==> config.mk <==
export PLATFORM = ihp-sg13g2
export DESIGN_NAME = fdu_heartbeat_gen_flat
export DESIGN_NICKNAME = d
export VERILOG_FILES = /design/src/rtl/fdu_heartbeat_gen_if.sv /design/src/rtl/fdu_heartbeat_gen.sv /design/src/flat_wrapper.sv
export SDC_FILE = /design/constraint.sdc
export NUM_CORES = 1
export LEC_CHECK = 0
export ABC_AREA = 0
export BUFFER_PORTS_ARGS = -buffer_cell sg13g2_buf_2
export CORE_AREA = 18 18 118 130
export CTS_CLUSTER_DIAMETER = 200
export DETAILED_ROUTE_END_ITERATION = 12
export DIE_AREA = 0 0 136 148
export PLACE_DENSITY_LB_ADDON = 0.3
export SLEW_MARGIN = 40
export SYNTH_ARGS = -nofsm -noshare
export SYNTH_HDL_FRONTEND = slang
export SYNTH_SLANG_ARGS = --single-unit
==> constraint.sdc <==
create_clock -name clk -period 2.1 [get_ports clk]
set_clock_uncertainty 0.1 [all_clocks]
set_input_delay 0.105 -clock clk [delete_from_list [all_inputs] [get_ports clk]]
set_output_delay 0.105 -clock clk [all_outputs]
set_load 0.02 [all_outputs]
==> src/rtl/fdu_heartbeat_gen_if.sv <==
// fdu_heartbeat_gen_if: heartbeat control/status bundle (master drives enable/kick/inject, slave drives fdu/wrap/stalled)
interface fdu_heartbeat_gen_if;
  logic       enable;
  logic       kick;
  logic       inject;
  logic [2:0] fdu;
  logic       wrap;
  logic       stalled;
  modport master (output enable, kick, inject, input fdu, wrap, stalled);
  modport slave (input enable, kick, inject, output fdu, wrap, stalled);
endinterface

==> src/rtl/fdu_heartbeat_gen.sv <==
// fdu_heartbeat_gen: 3-bit Gray heartbeat transmitter with kick-timeout stall and fault injection
//   clk        in  clock
//   reset      in  asynchronous active-high reset
//   hb.enable  in  level, 1 = generate heartbeat
//   hb.kick    in  single-cycle firmware-alive pulse
//   hb.inject  in  single-cycle request for one illegal code
//   hb.fdu     out registered Gray code to the monitor
//   hb.wrap    out one-cycle pulse on the 100->000 transition
//   hb.stalled out level, 1 while frozen on kick timeout
module fdu_heartbeat_gen #(
  parameter int STEP_CYCLES  = 100000,
  parameter int KICK_TIMEOUT = 2000000,
  parameter int CNT_W        = 24
) (
  input logic                clk,
  input logic                reset,
  fdu_heartbeat_gen_if.slave hb
);
  typedef enum logic [1:0] {OFF, RUN, STALL} state_t;
  localparam logic [CNT_W-1:0] STEP_LAST = CNT_W'(STEP_CYCLES - 1);
  localparam logic [CNT_W-1:0] KICK_LAST = CNT_W'(KICK_TIMEOUT - 1);
  state_t           r_state, w_state_nx;
  logic [2:0]       r_idx, w_idx_nx, r_fdu, w_fdu_nx;
  logic             r_wrap, w_wrap_nx, r_stalled, w_stalled_nx;
  logic             r_pend, w_pend_nx, r_bad, w_bad_nx;
  logic [CNT_W-1:0] r_step_cnt, w_step_nx, r_kick_cnt, w_kick_nx;
  logic             w_step, w_tmo;
  logic [2:0]       w_idx_inc;
  assign w_step    = r_step_cnt == STEP_LAST;
  assign w_tmo     = r_kick_cnt == KICK_LAST;
  assign w_idx_inc = r_idx + 3'd1;
  always_comb begin
    w_state_nx   = r_state;
    w_idx_nx     = r_idx;
    w_fdu_nx     = r_fdu;
    w_wrap_nx    = 1'b0;
    w_stalled_nx = r_stalled;
    w_step_nx    = r_step_cnt;
    w_kick_nx    = r_kick_cnt;
    w_pend_nx    = r_pend;
    w_bad_nx     = r_bad;
    // disable and the stall-recovery kick both restart from a clean zero state
    if (!hb.enable || (r_state == STALL && hb.kick)) begin
      w_state_nx   = hb.enable ? RUN : OFF;
      w_idx_nx     = 3'd0;
      w_fdu_nx     = 3'd0;
      w_stalled_nx = 1'b0;
      w_step_nx    = '0;
      w_kick_nx    = '0;
      w_pend_nx    = 1'b0;
      w_bad_nx     = 1'b0;
    end else if (r_state == OFF) begin
      w_state_nx = RUN;
    end else if (r_state == RUN) begin
      w_step_nx = w_step ? '0 : r_step_cnt + 1'b1;
      w_kick_nx = hb.kick ? '0 : r_kick_cnt + 1'b1;
      w_pend_nx = r_pend | hb.inject;
      if (!hb.kick && w_tmo) begin
        w_state_nx   = STALL;
        w_stalled_nx = 1'b1;
        w_kick_nx    = r_kick_cnt;
      end
      // r_bad marks that the illegal code is already on the wire
      if (w_step) begin
        if (r_bad) begin
          w_idx_nx  = 3'd0;
          w_fdu_nx  = 3'd0;
          w_pend_nx = 1'b0;
          w_bad_nx  = 1'b0;
        end else if (r_pend) begin
          w_fdu_nx = ~r_fdu;
          w_bad_nx = 1'b1;
        end else begin
          w_idx_nx  = w_idx_inc;
          w_fdu_nx  = w_idx_inc ^ (w_idx_inc >> 1);
          w_wrap_nx = r_idx == 3'd7;
        end
      end
    end
  end
  always_ff @(posedge clk or posedge reset) begin
    if (reset) begin
      r_state    <= OFF;
      r_idx      <= 3'd0;
      r_fdu      <= 3'd0;
      r_wrap     <= 1'b0;
      r_stalled  <= 1'b0;
      r_step_cnt <= '0;
      r_kick_cnt <= '0;
      r_pend     <= 1'b0;
      r_bad      <= 1'b0;
    end else begin
      r_state    <= w_state_nx;
      r_idx      <= w_idx_nx;
      r_fdu      <= w_fdu_nx;
      r_wrap     <= w_wrap_nx;
      r_stalled  <= w_stalled_nx;
      r_step_cnt <= w_step_nx;
      r_kick_cnt <= w_kick_nx;
      r_pend     <= w_pend_nx;
      r_bad      <= w_bad_nx;
    end
  end
  assign hb.fdu     = r_fdu;
  assign hb.wrap    = r_wrap;
  assign hb.stalled = r_stalled;
endmodule

==> src/flat_wrapper.sv <==
// flat-port wrapper written by rule: the top's interface ports become plain ports
module fdu_heartbeat_gen_flat 
#(
  parameter int STEP_CYCLES  = 100000,
  parameter int KICK_TIMEOUT = 2000000,
  parameter int CNT_W        = 24
)
  (clk, reset, hb_enable, hb_kick, hb_inject, hb_fdu, hb_wrap, hb_stalled);
  fdu_heartbeat_gen_if hb_i ();
  input logic clk;
  input logic reset;
  input wire logic [$bits(hb_i.enable)-1:0] hb_enable;
  input wire logic [$bits(hb_i.kick)-1:0] hb_kick;
  input wire logic [$bits(hb_i.inject)-1:0] hb_inject;
  output wire logic [$bits(hb_i.fdu)-1:0] hb_fdu;
  output wire logic [$bits(hb_i.wrap)-1:0] hb_wrap;
  output wire logic [$bits(hb_i.stalled)-1:0] hb_stalled;
  assign hb_i.enable = hb_enable;
  assign hb_i.kick = hb_kick;
  assign hb_i.inject = hb_inject;
  assign hb_fdu = hb_i.fdu;
  assign hb_wrap = hb_i.wrap;
  assign hb_stalled = hb_i.stalled;
  fdu_heartbeat_gen #(.STEP_CYCLES(STEP_CYCLES), .KICK_TIMEOUT(KICK_TIMEOUT), .CNT_W(CNT_W)) u_core (.clk(clk), .reset(reset), .hb(hb_i));
endmodule
==> results of run 1 <==
## worst reg2reg max path: stages, from the launching register on
cell and delay, ns:
dfrbpq_1 0.21, nand4_1 0.31, or3_1 0.23, o21ai_1 0.19
nand2_2 0.16, nand2_1 0.14, buf_1 0.22, o21ai_1 0.10
## how the worst max path moves through the flow
stage                    startpoint                    end  cells past startpoint
6_report       u_core.r_kick_cnt[5]  u_core.r_kick_cnt[10]                      7
5_1_grt        u_core.r_kick_cnt[4]  u_core.r_kick_cnt[10]                      7
4_1_cts        u_core.r_kick_cnt[4]  u_core.r_kick_cnt[13]                      7
3_5_place_dp   u_core.r_kick_cnt[4]  u_core.r_kick_cnt[13]                      7
3_3_place_gp   u_core.r_kick_cnt[4]   u_core.r_kick_cnt[2]                      7
2_1_floorplan  u_core.r_kick_cnt[4]  u_core.r_kick_cnt[22]                      7
## placed cells by master (no fill, tap or decap), types with 13 or more instances in the layout
master,count
nand4_1,20
a21oi_1,19
nand3_1,16
xor2_1,14
nand2_1,24
buf_1,22
buf_8,16
nand2b_1,13
dfrbpq_1,60
o21ai_1,49
nor2_1,47
## layer usage
metal	vias to the layer above	part of all wire [%]
Metal5	-	0.39
Metal2	1170	53
Metal4	4	4.7
Metal3	69	42
Metal1	1390	-
## state kept, by name, indices dropped and copies added, names as in the netlist
name and count:
u_core.r_kick_cnt 24, u_core.r_step_cnt 24, u_core.hb.fdu 3, u_core.hb.stalled 1, u_core.r_pend 1, u_core.r_state 2, u_core.hb.wrap 1, u_core.r_idx 3
u_core.r_bad 1
## synth_stat cells (2+ instances only)
cell type | count | share of area, %
and4_1 | 2 | 0.50
and3_2 | 3 | 0.65
o21ai_1 | 49 | 7.6
xnor2_1 | 12 | 3.0
nor2b_1 | 4 | 0.62
buf_2 | 2 | 0.31
nor4_1 | 6 | 1.1
nor4_2 | 2 | 0.75
mux2_1 | 3 | 0.94
and3_1 | 3 | 0.65
a21oi_1 | 19 | 3.0
nand4_1 | 20 | 3.7
and2_1 | 11 | 1.7
or3_1 | 2 | 0.44
xor2_1 | 14 | 3.5
nor2_1 | 47 | 5.9
nand3_1 | 16 | 2.5
buf_1 | 7 | 0.87
nand3b_1 | 6 | 1.3
dfrbpq_1 | 60 | 51
nand2_1 | 24 | 3.0
a21o_1 | 5 | 1.1
inv_1 | 7 | 0.65
nand2b_1 | 13 | 2.0
nor3_1 | 10 | 1.6
## kinds of logic after synthesis
kind of cell	Yosys count	share of synthesized area, %
buf+inv	18	2.495
simple gates	174	27.63
flops	60	50.51
xor+xnor	26	6.486
mux	3	0.9355
compound gates	74	11.94
## final cells by class
type | instances | area [um2]
clock buffer | 17 | 391.9
clock inverter | 4 | 21.77
fill | 597 | 4467
inverter | 7 | 38.10
multi-input combinational | 277 | 2734
sequential | 60 | 2939
timing repair buffer | 35 | 299.4
## through the flow
stage               setup slack (ns)  hold slack (ns)  area, um2  power [mW]
global placement              0.4094           0.1715       5962       1.707
CTS                           0.3191          0.01274       6425       2.612
global route                  0.1323         0.007913       6425       2.678
floorplan                     0.5744          0.09207       5819       1.675
finish                        0.3085         0.003976       6425       2.591
detailed placement            0.3095           0.1810       5962       1.711
## timing repair
action,in CTS,in global routing
hold buffers,3,0
setup buffers,0,0
hold endpoints to repair,2,0
## where the power goes
group,total (mW),internal [mW],switching (mW)
logic,0.111,0.0394,0.0718
registers,1.59,1.57,0.0152
clock network,0.892,0.578,0.314
total,2.59,2.19,0.401
==> run metrics, run 1 <==
status finished with violations; failing checks max-fanout violations; Metal3 usage between 10% and 20%; Tapcells 0; Non-Filler Instances 400; Worst R2R Setup Slack ~0.31 ns; Placer Congestion 0.4485; worst r2r path cells 7; Yosys cell types 33; crit start category flop; crit-path cells nand4_1, or3_1, o21ai_1, nand2_2, nand2_1, buf_1, o21ai_1; Worst Hold Class in -> async; Tmin final 1.791 ns; pwr dens approximately 400 mW/mm2; Critical Path RT 2.20 ns; critical path class reg -> reg; Worst Path Buf+Inv 1; crit-path max cell delay just over 0.3 ns; DRT iter0 DRCs about 160; post-layout net count between 400 and 500; Num CTS Buffers 17; maximum clock rate ~0.56 GHz; global-route usage over all layers under 10%; Die X between 100 and 150 um; crit share post-route 85.31%; CTS H-Tree Depth 4; grt Metal4 use less than 1%; max-fanout violation count 1; cell mode on critical path o21ai_1; Final Hold Fails 0; Crit path max-delay family simple AND/OR/NAND/NOR gates; fin util 58.99%; RSZ-0062 raised after global routing no; Metal3 WL post-DR 3.966 mm; die area 0.02013 mm2; Syn Inst Count 355; Ys Warns 1; largest net degree at the start of global routing 17; grt total ovfl 0; synthesized cell area 0.005819 mm2; Core Region 0.01089 mm2; CP Capture Type flop; global-route wire length before repair between 15 and 20 mm; dpl hpwl 7.069 mm; routed wl Metal4 about 450 um; post-cts sizing count 0; Die Y 148 um; antenna-violating nets left 0; Worst-Margin Slew between 0.3 and 0.4 ns; maximum vdd drop ~2.4 mV; WL per Instance about 24 um; WL Metal2 5.017 mm; Post-Route WL 9.469 mm; R2R Path Start u_core.r_kick_cnt[5]; total number of vias 2,633; Vias/cell between 6 and 7; net count after synthesis 360; share of cells above drive strength 1 9.000%; CTS root buffer buf_4; CTS tree done; Reg2Reg Capture Point u_core.r_kick_cnt[10]; setup_tns 0 ns; drt pass-1 iters 4; MaxCap Viol Count 0; Primary FF master, synth dfrbpq_1; Crit-path slowest cell nand4_1; CP Max Fanout 8; initial antenna violation count 0; Cell Count Post-Placement 376; post-synthesis register bit count 60; row count 29; Metal2 Use GR 18.60%; Skew-Pair Late Insertion Delay 0.33 ns; DRC viols 0; vias in the first global route 2,678; Sinks on Clock Net 60; Area Overhead vs Synth 10.41%; Slew Limit Fails 0; Initial Util 53.42%; Syn Area/Cell 16.39 um2; clock transition at the registers of the reported paths approximately 0.03 ns; GR peak layer Metal2; Max Buffers Root-to-Sink 2; post-synthesis sequential area ratio 50.51%; Final setup viols 0; Leak approximately 310 nW; Slew headroom 85.21%; port bufs 9; IO Count 10; CP arrival approximately 1.9 ns; Diodes inserted 0
Power figures use the tool's default switching activity.
==> run 2: changes to the inputs <==
--- a/config.mk
+++ b/config.mk
@@ -5,12 +5,12 @@
 export SDC_FILE = /design/constraint.sdc
 export NUM_CORES = 1
 export LEC_CHECK = 0
-export ABC_AREA = 0
+export ABC_AREA = 1
 export BUFFER_PORTS_ARGS = -buffer_cell sg13g2_buf_2
-export CORE_AREA = 18 18 118 130
+export CORE_AREA = 22 22 119 132
 export CTS_CLUSTER_DIAMETER = 200
 export DETAILED_ROUTE_END_ITERATION = 12
-export DIE_AREA = 0 0 136 148
+export DIE_AREA = 0 0 141 154
 export PLACE_DENSITY_LB_ADDON = 0.3
 export SLEW_MARGIN = 40
 export SYNTH_ARGS = -nofsm -noshare
==> run 2 against run 1 <==
The flow still finishes with violations (max-fanout violations); clock-buffer cell count unchanged; synthesized area decreased by 4.8%; critical path depth increased by 6; synthesized cell count increased by 6.2%; maximum frequency increased by 1.8%; design area decreased by 4.2%; critical path type unchanged.
==> run metrics, run 2 <==
post-synth top area cell dfrbpq_1; synthesized cell area 0.005541 mm2; setup ws final between 0.3 and 0.4 ns; Slew headroom 86.34%; Sw Ratio 16.54%; GR peak layer Metal2; drt pass-1 iters 4; RSZ-0062 raised after global routing no; dpl hpwl 6.439 mm; Area Overhead vs Synth 11.10%; Slew Limit Fails 0; fin util 60.29%; top-count cell post-synth inv_1; Num CTS Buffers 17; CTS tree done; Post-synth top cells inv_1, dfrbpq_1, nor2_1; pre-CTS WS 0.3518 ns; global-route wire length before repair 14.41 mm; Final setup viols 0; Max Buffers Root-to-Sink 2; Skew-Pair Late Insertion Delay 0.33 ns; Initial Util 54.26%; post-cts sizing count 0; postcts setup bufs 0; most frequent cells in the layout inv_1, dfrbpq_1, nor2_1; global-route usage over all layers 5.805%; maximum clock rate approximately 0.57 GHz; Syn Inst Count 377; crit-path cells nand2_2, nor2_2, nand2_2, nor3_2, nand4_1, nor3_2, nand3_1, nor2_2, nand2_2, nor2_2, nand3_1, nand2_1, nor2_1; Diodes inserted 0; clock transition at the registers of the reported paths 0.03 ns; Hold Path Depth 6; tightest hold margin 0.01783 ns; Die Y 154 um; MaxCap Viol Count 0; Post-Route WL between 8 and 9 mm; DRT iter0 DRCs 110; CTS H-Tree Depth 4; Syn Area/Cell 14.70 um2; Primary FF master, synth dfrbpq_1; post-layout net count 425; port bufs 9; CP arrival around 1.9 ns; Core Region slightly above 0.01 mm2; Yosys top cell area share 53.05%; Sinks on Clock Net 60; maximum vdd drop approximately 14 mV; Vias/cell roughly 6.2; post-synthesis sequential area ratio between 50% and 60%; CTS root buffer buf_4; failing checks max-fanout violations; worst r2r path cells 13; Tapcells 0; critical path class reg -> reg; pwr dens 435.3 mW/mm2; commonest non-fill, non-tap cell in the layout inv_1; die area between 0.02 and 0.025 mm2; WL per Instance 20.48 um; max-fanout violation count 1; total number of vias 2,596; share of cells above drive strength 1 9.716%; Leak ~280 nW; R2R Path Start u_core.r_step_cnt[0]; Yosys cell types 26; DRC viols 0; largest net degree at the start of global routing 17; Internal 2.236 mW; Logic pwr share 5.4%; crit start category flop; Switch Pwr 0.4432 mW; vias in the first global route 2,616; Reg power frac 61.0%; crit-path max cell delay 0.21 ns; hold endpoint u_core.r_state[1]; grt Metal4 use 0%; Metal3 usage 9.289%; post-synthesis register bit count 60; Worst Hold Class in -> reg; Final Hold Fails 0; net count after synthesis 382; CP Max Fanout 4; CP Capture Type flop; Critical Path RT 2.22 ns; Worst R2R Setup Slack 0.34 ns; clock power share between 30% and 40%; Tmin final 1.759 ns; grt total ovfl 0; crit share post-route a little over four fifths; Die X 141 um; initial antenna violation count 0; antenna-violating nets left 0; Ys Warns 1; Metal2 Use GR 14.53%; setup_tns 0 ns; Placer Congestion approximately 0.46; IO Count 10; Reg2Reg Capture Point u_core.r_step_cnt[23]; Worst-Margin Slew 0.3424 ns; row count 28; hold path start hb_kick; largest registers u_core.r_kick_cnt x24, u_core.r_step_cnt x24; Crit-path slowest cell dfrbpq_1; Synth area leaders dfrbpq_1, nor2_1, inv_1; status finished with violations
==> run 2: cell count changes in the layout (fill, tap and decap cells not counted), moves of 5 or more <==
| cell | change |
|---|---|
| nor3_1 | +28 |
| nand4_1 | -11 |
| xnor2_1 | -11 |
| xor2_1 | -14 |
| buf_1 | -5 |
| inv_1 | +61 |
| nand2_1 | +16 |
| and2_1 | -8 |
| o21ai_1 | -32 |
| nor2_1 | +6 |
| nand2b_1 | -11 |
==> run 2: power by group through the flow <==
stage / combinational, mW / clock, mW / sequential [mW]
after floorplan: 0.0932 / 0 / 1.65
after global placement: 0.139 / 0 / 1.65
after detailed placement: 0.143 / 0 / 1.65
after CTS: 0.146 / 0.914 / 1.63
after global routing: 0.162 / 0.960 / 1.64
final: 0.145 / 0.900 / 1.63
==> run 2: layer usage <==
metal / vias to the layer above / routed length, um
Metal4: 0 / 166
Metal2: 1182 / 4687
Metal1: 1377 / -
Metal3: 37 / 3787
Metal5: - / 0
==> run 2: cells by family (layout without fill, tap and decap cells) <==
kind of cell / after synthesis / count (layout) / share of synthesized area [%]
buffers and inverters: 73 / 118 / 7.466
XOR/XNOR: 1 / 1 / 0.2620
AO/OA/AOI/OAI: 50 / 50 / 9.100
AND/OR/NAND/NOR: 193 / 193 / 30.13
flip-flops: 60 / 60 / 53.05
==> run 2: what timing repair did <==
action / 4_1_cts / 5_1_grt
endpoints found under the setup margin: 0 / 0
hold endpoints to repair: 3 / 0
hold buffers: 2 / 0
==> run 2: how the worst max path moves through the flow <==
stage / end / slack, ns / start
global route: u_core.r_kick_cnt[23] / 0.11 / u_core.r_kick_cnt[1]
finish: u_core.r_step_cnt[23] / 0.34 / u_core.r_step_cnt[0]
CTS: u_core.r_step_cnt[23] / 0.35 / u_core.r_step_cnt[0]
global placement: u_core.r_step_cnt[23] / 0.44 / u_core.r_step_cnt[0]
detailed placement: u_core.r_step_cnt[23] / 0.35 / u_core.r_step_cnt[0]
floorplan: u_core.r_step_cnt[23] / 0.57 / u_core.r_step_cnt[0]
==> run 2: critical path, delay by kind of cell, from the launching register on <==
family        cells  cell delay [ns]
flops             1             0.21
simple gates     13             1.34
==> run 2: final cells by class <==
| class | count | area, um2 |
|---|---|---|
| fillers | 536 | 4055 |
| flip-flops and latches | 60 | 2939 |
| clock buffers | 17 | 391.9 |
| repair buffers | 28 | 237.7 |
| clock inverters | 4 | 21.77 |
| multi-input cells | 244 | 2188 |
| inverters | 69 | 377.4 |
==> run 2: through the flow <==
stage / power, mW / cells / area, um2
floorplan: 1.745 / 377 / 5541
detailed placement: 1.793 / 399 / 5710
global route: 2.761 / 422 / 6156
CTS: 2.695 / 422 / 6156
finish: 2.680 / 422 / 6156
global placement: 1.787 / 399 / 5710
